<file path="config.mk">
export PLATFORM = asap7
export DESIGN_NAME = st_fwd_queue
export DESIGN_NICKNAME = d
export VERILOG_FILES = /design/src/rtl/st_fwd_queue.sv
export SDC_FILE = /design/constraint.sdc
export NUM_CORES = 2
export LEC_CHECK = 0
export ABC_AREA = 1
export ABC_CLOCK_PERIOD_IN_PS = 1100
export BUFFER_PORTS_ARGS = -buffer_cell BUFx2_ASAP7_75t_R
export CAP_MARGIN = 0
export CORE_ASPECT_RATIO = 2
export CORE_UTILIZATION = 60
export CORNER = WC
export DETAILED_ROUTE_END_ITERATION = 8
export HOLD_SLACK_MARGIN = 6.0
export PLACE_DENSITY = 0.87
export SETUP_SLACK_MARGIN = 15.0
export SLEW_MARGIN = 20
export SYNTH_ARGS = -nofsm -noshare
export SYNTH_HDL_FRONTEND = slang
export SYNTH_SLANG_ARGS = --single-unit
</file>
<file path="constraint.sdc">
# times in ps, capacitances in fF
create_clock -name clk -period 1100 [get_ports clk]
set_clock_uncertainty 20 [all_clocks]
set_input_delay 0 -clock clk [delete_from_list [all_inputs] [get_ports clk]]
set_output_delay 0 -clock clk [all_outputs]
set_load 5 [all_outputs]
</file>
<file path="src/rtl/st_fwd_queue.sv">
`default_nettype none
// ============================================================================
// Module   : st_fwd_queue
// Brief    : In-order circular store queue with commit/drain handshake and
//            combinational store-to-load forwarding.
// Revision : 1.0 - initial release
// ============================================================================
module st_fwd_queue #(
    parameter int ST_Q_ENTRIES = 8,
    parameter int ROB_IDX_W    = 5,
    parameter int IDX_W        = $clog2(ST_Q_ENTRIES)
) (
    input  logic                    clk,
    input  logic                    rst,
    input  logic                    disp_valid,
    output logic                    disp_ready,
    input  logic [2:0]              disp_funct3,
    input  logic [ROB_IDX_W-1:0]    disp_rob_idx,
    output logic [IDX_W-1:0]        disp_idx,
    input  logic                    agu_valid,
    input  logic [IDX_W-1:0]        agu_idx,
    input  logic [31:0]             agu_addr,
    input  logic [31:0]             agu_data,
    input  logic                    commit_valid,
    input  logic                    flush,
    output logic                    mem_req,
    output logic [31:0]             mem_addr,
    output logic [3:0]              mem_wmask,
    output logic [31:0]             mem_wdata,
    input  logic                    mem_ack,
    input  logic                    ld_valid,
    input  logic [31:0]             ld_addr,
    input  logic [2:0]              ld_funct3,
    input  logic [ST_Q_ENTRIES-1:0] ld_st_mask,
    output logic                    fwd_hit,
    output logic [31:0]             fwd_data,
    output logic                    fwd_stall,
    output logic [ST_Q_ENTRIES-1:0] occupied,
    output logic [IDX_W:0]          count
);

    typedef enum logic [0:0] {S_IDLE = 1'b0, S_REQ = 1'b1} drain_state_t;

    localparam logic [IDX_W:0]   c_FULL_COUNT = (IDX_W+1)'(ST_Q_ENTRIES);
    localparam logic [IDX_W-1:0] c_IDX_ONE    = IDX_W'(1);

    logic [ST_Q_ENTRIES-1:0] r_valid, r_addr_valid, r_committed;
    logic [2:0]              r_funct3    [ST_Q_ENTRIES];
    logic [ROB_IDX_W-1:0]    r_rob_idx   [ST_Q_ENTRIES];
    logic [29:0]             r_waddr     [ST_Q_ENTRIES];
    logic [3:0]              r_wmask     [ST_Q_ENTRIES];
    logic [31:0]             r_wdata     [ST_Q_ENTRIES];
    logic [IDX_W-1:0]        r_head, r_tail, r_commit_ptr;
    logic [IDX_W:0]          r_count;
    drain_state_t            r_state, w_state_nxt;
    logic [31:0]             r_mem_addr, r_mem_wdata;
    logic [3:0]              r_mem_wmask;

    logic                    w_disp_fire, w_dealloc, w_head_ready, w_agu_ok;
    logic [3:0]              w_agu_base, w_agu_mask;
    logic [ST_Q_ENTRIES-1:0] w_keep;
    logic [IDX_W:0]          w_kept_count, w_fire_ext, w_dealloc_ext;
    logic [3:0]              w_ld_base, w_ld_mask;
    logic [ST_Q_ENTRIES-1:0] w_cand;
    logic                    w_pending, w_sel_found;
    logic [IDX_W-1:0]        w_sel_idx;
    logic [31:0]             w_shift;
    logic                    w_unused;

    assign disp_ready   = (r_count != c_FULL_COUNT) && !flush;
    assign disp_idx     = r_tail;
    assign occupied     = r_valid;
    assign count        = r_count;
    assign mem_addr     = r_mem_addr;
    assign mem_wmask    = r_mem_wmask;
    assign mem_wdata    = r_mem_wdata;
    assign w_disp_fire  = disp_valid && disp_ready;
    assign w_head_ready = r_valid[r_head] && r_committed[r_head] && r_addr_valid[r_head];
    assign w_fire_ext    = {{IDX_W{1'b0}}, w_disp_fire};
    assign w_dealloc_ext = {{IDX_W{1'b0}}, w_dealloc};

    always_comb begin
        case (r_funct3[agu_idx][1:0])
            2'b00:   w_agu_base = 4'b0001;
            2'b01:   w_agu_base = 4'b0011;
            default: w_agu_base = 4'b1111;
        endcase
        w_agu_mask = w_agu_base << agu_addr[1:0];
    end

    // An entry survives flush if already committed or being committed now.
    always_comb begin
        w_kept_count = '0;
        w_unused     = 1'b0;
        for (int i = 0; i < ST_Q_ENTRIES; i++) begin
            w_keep[i] = r_committed[i] || (commit_valid && (r_commit_ptr == IDX_W'(i)));
            if (r_valid[i] && w_keep[i])
                w_kept_count = w_kept_count + (IDX_W+1)'(1);
            w_unused = w_unused ^ (^r_rob_idx[i]) ^ r_funct3[i][2];
        end
    end

    assign w_agu_ok = agu_valid && r_valid[agu_idx] && !(flush && !w_keep[agu_idx]);

    always_ff @(posedge clk) begin
        if (rst) begin
            r_valid      <= '0;
            r_addr_valid <= '0;
            r_committed  <= '0;
            r_head       <= '0;
            r_tail       <= '0;
            r_commit_ptr <= '0;
            r_count      <= '0;
        end else begin
            if (w_disp_fire) begin
                r_valid[r_tail]      <= 1'b1;
                r_addr_valid[r_tail] <= 1'b0;
                r_committed[r_tail]  <= 1'b0;
                r_funct3[r_tail]     <= disp_funct3;
                r_rob_idx[r_tail]    <= disp_rob_idx;
                r_tail               <= r_tail + c_IDX_ONE;
            end
            if (w_agu_ok) begin
                r_addr_valid[agu_idx] <= 1'b1;
                r_waddr[agu_idx]      <= agu_addr[31:2];
                r_wmask[agu_idx]      <= w_agu_mask;
                r_wdata[agu_idx]      <= agu_data << {agu_addr[1:0], 3'b000};
            end
            if (commit_valid) begin
                r_committed[r_commit_ptr] <= 1'b1;
                r_commit_ptr              <= r_commit_ptr + c_IDX_ONE;
            end
            if (w_dealloc) begin
                r_valid[r_head] <= 1'b0;
                r_head          <= r_head + c_IDX_ONE;
            end
            if (flush) begin
                for (int i = 0; i < ST_Q_ENTRIES; i++)
                    if (!w_keep[i]) r_valid[i] <= 1'b0;
                r_tail  <= r_commit_ptr + {{(IDX_W-1){1'b0}}, commit_valid};
                r_count <= w_kept_count - w_dealloc_ext;
            end else begin
                r_count <= r_count + w_fire_ext - w_dealloc_ext;
            end
        end
    end

    always_ff @(posedge clk) begin
        if (rst) r_state <= S_IDLE;
        else     r_state <= w_state_nxt;
    end

    always_comb begin
        w_state_nxt = r_state;
        mem_req     = 1'b0;
        w_dealloc   = 1'b0;
        case (r_state)
            S_IDLE: if (w_head_ready) w_state_nxt = S_REQ;
            S_REQ: begin
                mem_req = 1'b1;
                if (mem_ack) begin
                    w_dealloc   = 1'b1;
                    w_state_nxt = S_IDLE;
                end
            end
            default: w_state_nxt = S_IDLE;
        endcase
    end

    // Request fields are captured on the IDLE->REQ edge and held until ack.
    always_ff @(posedge clk) begin
        if (rst) begin
            r_mem_addr  <= '0;
            r_mem_wmask <= '0;
            r_mem_wdata <= '0;
        end else if (r_state == S_IDLE && w_head_ready) begin
            r_mem_addr  <= {r_waddr[r_head], 2'b00};
            r_mem_wmask <= r_wmask[r_head];
            r_mem_wdata <= r_wdata[r_head];
        end
    end

    always_comb begin
        case (ld_funct3[1:0])
            2'b00:   w_ld_base = 4'b0001;
            2'b01:   w_ld_base = 4'b0011;
            default: w_ld_base = 4'b1111;
        endcase
        w_ld_mask   = w_ld_base << ld_addr[1:0];
        w_cand      = ld_st_mask & r_valid;
        w_pending   = |(w_cand & ~r_addr_valid);
        w_sel_found = 1'b0;
        w_sel_idx   = '0;
        // Walk oldest to youngest so the last match is the youngest store.
        for (int k = 0; k < ST_Q_ENTRIES; k++) begin
            if (w_cand[r_head + IDX_W'(k)] &&
                (r_waddr[r_head + IDX_W'(k)] == ld_addr[31:2]) &&
                (|(r_wmask[r_head + IDX_W'(k)] & w_ld_mask))) begin
                w_sel_found = 1'b1;
                w_sel_idx   = r_head + IDX_W'(k);
            end
        end
        w_shift   = r_wdata[w_sel_idx] >> {ld_addr[1:0], 3'b000};
        fwd_hit   = 1'b0;
        fwd_stall = 1'b0;
        fwd_data  = '0;
        if (ld_valid) begin
            if (w_pending) begin
                fwd_stall = 1'b1;
            end else if (w_sel_found) begin
                if ((r_wmask[w_sel_idx] & w_ld_mask) == w_ld_mask) begin
                    fwd_hit = 1'b1;
                    case (ld_funct3)
                        3'b000:  fwd_data = {{24{w_shift[7]}}, w_shift[7:0]};
                        3'b001:  fwd_data = {{16{w_shift[15]}}, w_shift[15:0]};
                        3'b100:  fwd_data = {24'b0, w_shift[7:0]};
                        3'b101:  fwd_data = {16'b0, w_shift[15:0]};
                        default: fwd_data = w_shift;
                    endcase
                end else begin
                    fwd_stall = 1'b1;
                end
            end
        end
    end

    a_commit_valid_entry: assert property (@(posedge clk) disable iff (rst)
        commit_valid |-> r_valid[r_commit_ptr]);

endmodule
`default_nettype wire

</file>
* Yosys cells after proc, flatten, opt, wreduce, memory -nomap -nowiden *
Memories as Yosys holds them, arrays and structs flattened. A register that Yosys moved wholly into a read port is not among the register bits.
Cells that the tools add are included.

storage, ports and cells
  memories kept = 4
  register bits after elaboration = 72
  memory bits (writable) = 552
  input bits = 126
  word-level logic and storage cells = 275
  output and inout port bits = 119

operators by class
  shifts and indexed selects = 4
  bitwise gates (word level) = 21
  order comparisons = 15
  reduce and logical (&&, ||, !) cells = 69
  equality and inequality tests = 22
  muxes and demuxes = 110
  $add $sub $neg = 20

memory list
  name      depth  width  read ports  clocked after Yosys merged registers in  write ports  RTL line  source
  r_wdata   8      32     2           1                                        1            52        logic [31:0] r_wdata [ST_Q_ENTRIES];
  r_waddr   8      30     8           1                                        1            50        logic [29:0] r_waddr [ST_Q_ENTRIES];
  r_wmask   8      4      9           1                                        1            51        logic [3:0] r_wmask [ST_Q_ENTRIES];
  r_funct3  8      3      1           0                                        1            48        logic [2:0] r_funct3 [ST_Q_ENTRIES];

operators by type and width
  kind                                                                          count
  30-bit == test                                                                8
  32-bit two-way mux                                                            4
  32-bit case mux with 4 select lines                                           1
  8-bit two-way mux                                                             10
  1-bit two-way mux                                                             53
  1-bit logical AND                                                             44
  3-bit by 4-bit less-than comparator with 1-bit output, second input constant  11
  3-bit two-way mux                                                             14
  8-bit bitwise AND                                                             5
  1-bit binary-select mux with 3-bit select                                     13
  4-bit bitwise AND                                                             9
  4-bit two-way mux                                                             8
  4-bit OR reduction                                                            8
  32-bit by 5-bit left shift with 32-bit output                                 1
  32-bit by 5-bit right shift with 32-bit output                                1
  4-bit by 1-bit adder with 4-bit output, second input constant                 7
  8-bit inverter                                                                3
  8-bit bitwise OR                                                              3
  3-bit == test, second input constant                                          6
  4-bit case mux with 2 select lines                                            2
  3-bit adder, second input constant                                            4
  1-bit demux with 3-bit select                                                 4
  3-bit by 1-bit >= comparator with 1-bit output, second input constant         4
  3-bit by 1-bit adder with 3-bit output, second input constant                 3
  18 further kinds                                                              35

* Depth between registers and ports, before layout *
  word-level depth = 21
  gate-level depth with buffers = 32
  mapped depth without buffers = 27

* Worst setup path before layout *
OpenSTA, ideal clock, no wires.

  path type = register to output
  start point = register r_head[2]
  end point = output fwd_data[21]
  cell stages (with the launch flop) = 28
  data arrival time = 1024.7 ps
  setup slack = 55.3 ps
  data required time = 1080.0 ps
  buffers on the path = 5
  path through = DFFHQNx1 > BUFx3 > INVx1 > NOR2x1 > BUFx3 > BUFx4f > AOI22x1 > AO21x1 > NAND2x1 > INVx1 > NAND2x1 > NOR2x1 > NAND3x1 > NOR3x1 > AOI21x1 > OAI21x1 > NAND2x1 > BUFx5 > AOI21x1 > NOR2x1 > NOR2x1 > OAI21x1 > AOI21x1 > OAI21x1 > NAND2x1 > AOI21x1 > BUFx6f > AOI21x1

on the way
  cells in the longest elaborated chain, start to end = 19
  elaborated cells on any way between the ends = 87
  classes of those cells = 7 x add/sub; 8 x eq/ne; 1 x shift; 37 x mux; 8 x bitwise; 23 x reduce/logical; 3 x memory

ends and longest elaborated chain
  what                                                                                                 RTL line  source
  start, declared                                                                                      53        logic [IDX_W-1:0] r_head, r_tail, r_commit_ptr;
  start signal, assigned                                                                               135       r_head <= r_head + c_IDX_ONE;
  3-bit by 1-bit adder with 3-bit output or 1-bit binary-select mux with 3-bit select (tied branches)  n/a
  memory 8 x 30 bit, or another cell as far along                                                      n/a
  30-bit == test, or another cell as far along                                                         197       (r_waddr[r_head + IDX_W'(k)] == ld_addr[31:2]) &&
  1-bit logical AND, or another cell as far along                                                      196       if (w_cand[r_head + IDX_W'(k)] &&
  1-bit logical AND or 3-bit two-way mux (tied branches)                                               197, 196
  3-bit two-way mux (7 in series)                                                                      196
  memory 8 x 32 bit or memory 8 x 4 bit (tied branches)                                                n/a
  32-bit by 5-bit right shift with 32-bit output or 4-bit bitwise AND (tied branches)                  203, 211
  32-bit case mux with 4 select lines or 4-bit == test (tied branches)                                 213, 211
  32-bit two-way mux                                                                                   211       if ((r_wmask[w_sel_idx] & w_ld_mask) == w_ld_mask) begin
  32-bit two-way mux *                                                                                 210       end else if (w_sel_found) begin
  32-bit two-way mux *                                                                                 208       if (w_pending) begin
  32-bit two-way mux *                                                                                 207       if (ld_valid) begin
  end, declared                                                                                        36        output logic [31:0] fwd_data,

Every way passes the cells marked *; elsewhere a longest branch is shown, timed or not. The select of a mux whose other input is x is not followed.

* Worst setup path in the final report *
  start point = register r_head[0]
  end point = output fwd_data[30]

Same word-level chain as after synthesis.

==> out/metrics.cfg <==
[critical_path]
cpPeakStageDelay_ps=117
crit_family=buffers and inverters
crit_arrival_ps=1361
critPathKind=reg -> out
cpMaxStageDelayCell=DFFHQNx3
crit_fanout=11
critPathRequiredTime_ps=1080
critPathCaptureType=output pin
start_kind=flip-flop
path_common_cell=AOI21x1
worst-path-buf-inv=10

[cells_and_area]
fillers=6319
antenna_cells=0
layoutNonFillerInstCount=12000
area_delta_synth_final_pct=16.8
final-seq-area_um2=190
multi_input_area_um2=776
stdcell_area_um2=1240
fin_nets=11600
layout-drive-gt1-share_pct=25.7

[sta]
fmax_ghz=0.724
setup_viol_count_final=34
period_minus_slack_ps=1381
slew_violations=0
fin_ws_ps=-281
min_period_over_period_pct=126
grt_setup_unrepaired=true
hold_violations=0
slew_headroom_pct=15.5
tightest_slew_ps=271

[place]
place_hpwl_mm=33.3
post_dp_cell_area_um2=1180
place_worst_setup_slack_ps=-97.0
place_inst=11600
gp_congestion=0.901
io_buffer_count=236

[logic_synthesis]
yosysWarnings=1
yosysUniqueCellTypes=43
synth-async-reset-ratio_pct=0
ys.flop_type=DFFHQNx1
syn_avg_cell_area_um2=0.107
synth_area_um2=1060
syn_inst=9918
yosysSeqAreaShare_pct=17.9
ys_seq_elements=651

[global_routing]
grt_overflow=0
grt_pass1_wl_mm=57.9
grt_max_degree=67
grt_pass1_vias=93600
grt_use_total_pct=24.9

[clock_network]
cts_tree=done
clock_path_buffers=3
cts_buffers=34
cts_root_buf=BUFx16f
cts_sinks=651
cts_max_level=2
path_clk_slew_ps=25
clkLatencyLatePin_ps=130

[status]
status=complete, but fails checks
violations=setup timing

[min_path]
min_path_type=in -> reg

[drt]
totalWireLength_mm=43.3
wl_per_cell_um=3.60
antenna_left=0
drtIter0Drc=2438
drc=0
vias=103000
firstDrtPassIters=8
viasPerCell=8.59

[floorplanning]
core_um2=1750
io_pins=245
die_y_um=61.4
die_area_um2=1950
rows=219
start_util_pct=60.4
die_w_um=31.7

[pwr]
p_leak_uw=18.8
p_per_area_nw_per_um2=1170
total_power_uw=1440
ir_drop_uv=1370

[run]
drv_cap=0

-- cell usage after synthesis, drive strengths merged, types with 3 or more instances --
cell type / n / area, um^2
AND4: 29 / 2.96
AOI21: 929 / 108
AO221: 65 / 9.48
NAND2: 1991 / 174
AND2: 208 / 18.2
AOI211: 14 / 2.45
NOR2: 1578 / 138
OA21: 215 / 21.9
OR3: 109 / 9.54
BUF: 708 / 58.4
NAND3: 256 / 41.2
AO32: 16 / 1.87
XNOR2: 3 / 0.481
AO21: 779 / 68.1
OR2: 52 / 4.55
OAI21: 1014 / 118
AND3: 170 / 14.9
AOI22: 41 / 5.98
AO22: 21 / 2.76
INV: 878 / 38.5
FA: 3 / 0.612
OA22: 35 / 5.10
XOR2: 47 / 7.54
OR4: 13 / 1.33
DFFHQN: 651 / 190
OAI22: 5 / 0.729
NOR3: 58 / 9.30
OA211: 25 / 2.92
-- where the power goes --
part | leakage, uW | switching [uW] | internal (uW)
logic | 16.2 | 190 | 121
clock network | 0.435 | 212 | 302
registers | 2.08 | 19.0 | 579
-- placed cells by master, fill, tap and decap left out, types with 10 or more instances in the layout --
| master | Yosys | routed |
|---|---|---|
| BUFx4f | 32 | 26 |
| NOR2x1 | 1576 | 1563 |
| BUFx12f | 3 | 38 |
| BUFx5 | 11 | 39 |
| AND2x2 | 208 | 208 |
| OR2x2 | 52 | 52 |
| BUFx10 | 0 | 10 |
| AOI21x1 | 929 | 929 |
| NAND2x1 | 1987 | 1955 |
| XOR2x2 | 47 | 47 |
| BUFx2 | 464 | 1589 |
| OAI21x1 | 1014 | 1014 |
| BUFx3 | 163 | 270 |
| AOI22x1 | 41 | 41 |
| NAND3x1 | 255 | 248 |
| OA21x2 | 215 | 215 |
| AO221x1 | 65 | 65 |
| OR3x1 | 109 | 109 |
| NOR2x2 | 2 | 15 |
| INVx1 | 872 | 859 |
| AND4x1 | 29 | 29 |
| OA211x2 | 25 | 25 |
| BUFx6f | 21 | 252 |
| AOI211x1 | 14 | 14 |
| AO21x1 | 779 | 776 |
| OR4x1 | 13 | 13 |
| NOR3x1 | 58 | 56 |
| INVx2 | 5 | 10 |
| NAND2x2 | 4 | 36 |
| BUFx24 | 0 | 36 |
| DFFHQNx1 | 651 | 645 |
| OA22x2 | 35 | 35 |
| AND3x1 | 170 | 169 |
| AO32x1 | 16 | 16 |
| AO22x1 | 21 | 21 |
-- sequential cells by signal (all words and copies together), names as in the netlist, named ones only --
name	count
r_state	1
r_wdata	256
r_head	3
r_funct3	16
r_commit_ptr	3
disp_idx	3
r_committed	8
mem_wmask	4
occupied	8
count	4
r_waddr	240
r_addr_valid	8
mem_addr	30
mem_wdata	32
r_wmask	32
-- timing repair --
action	CTS	global route
gates cloned	6	6
gates resized for setup	144	103
hold buffers	282	0
pin swaps	24	28
hold endpoints to repair	578	0
setup buffers	27	38
setup endpoints to repair	34	34
-- stage by stage --
stage	hold WS [ps]	utilization (%)	TNS, ps
after global placement	20.9	67.1	-2558
after CTS	6.70	70.0	-6504
after global routing	15.1	70.5	-9158
after detailed placement	20.9	67.1	-2905
final	15.8	70.5	-9010
after floorplan	-25.9	-	0
-- path summary, 6_finish.rpt --
| kind | start | end | slack, ps | cells past startpoint |
|---|---|---|---|---|
| worst min register to register | r_wdata[3][4] | r_wdata[3][4] | 57 | 1 |
| worst max register to register | r_commit_ptr[0] | count[3] | 74 | 22 |
| worst max-delay path | r_head[0] | fwd_data[30] | -281 | 31 |
| worst min-delay path | agu_addr[21] | r_waddr[4][19] | 16 | 5 |
-- cells by family (layout without fill, tap and decap cells) --
| logic type | Yosys count | after routing | synth area share [%] |
|---|---|---|---|
| compound gates | 3161 | 3161 | 32.9 |
| simple gates | 4466 | 4466 | 39.2 |
| buf+inv | 1586 | 3156 | 9.15 |
| flops | 651 | 651 | 17.9 |
| fa+ha+maj | 3 | 3 | 0.0578 |
| xor+xnor | 50 | 50 | 0.758 |
| other cells | 1 | 2 | 0.00413 |
-- tightest hold or removal path, cell delays in order --
cell,delay [ps]
BUFx2,30
BUFx2,39
BUFx2,33
BUFx2,38
AO21x1,35
-- layer usage --
| metal | track usage [%] | part of all wire (%) | up-vias | wire [um] |
|---|---|---|---|---|
| M2 | 35.9 | 19 | 52600 | 8220 |
| M5 | 27.4 | 17 | 297 | 7570 |
| M3 | 50.7 | 46 | 11400 | 19900 |
| M4 | 5.47 | 13 | 3469 | 5510 |
| M1 | - | - | 35400 | - |
| M6 | 0.295 | 0.45 | 242 | 195 |
| M7 | 5.20 | 4.3 | - | 1870 |
-- area by class of cell --
type                       count  area share [%]
clock buffer                  51            1.49
clock inverter                11           0.158
inverter                     878            3.16
multi-input combinational   7680            62.7
sequential                   651            15.4
tap                          548            1.29
tie                            2         0.00708
timing repair buffer        2216            15.8
Note: power is estimated with default switching activity, not from simulation.
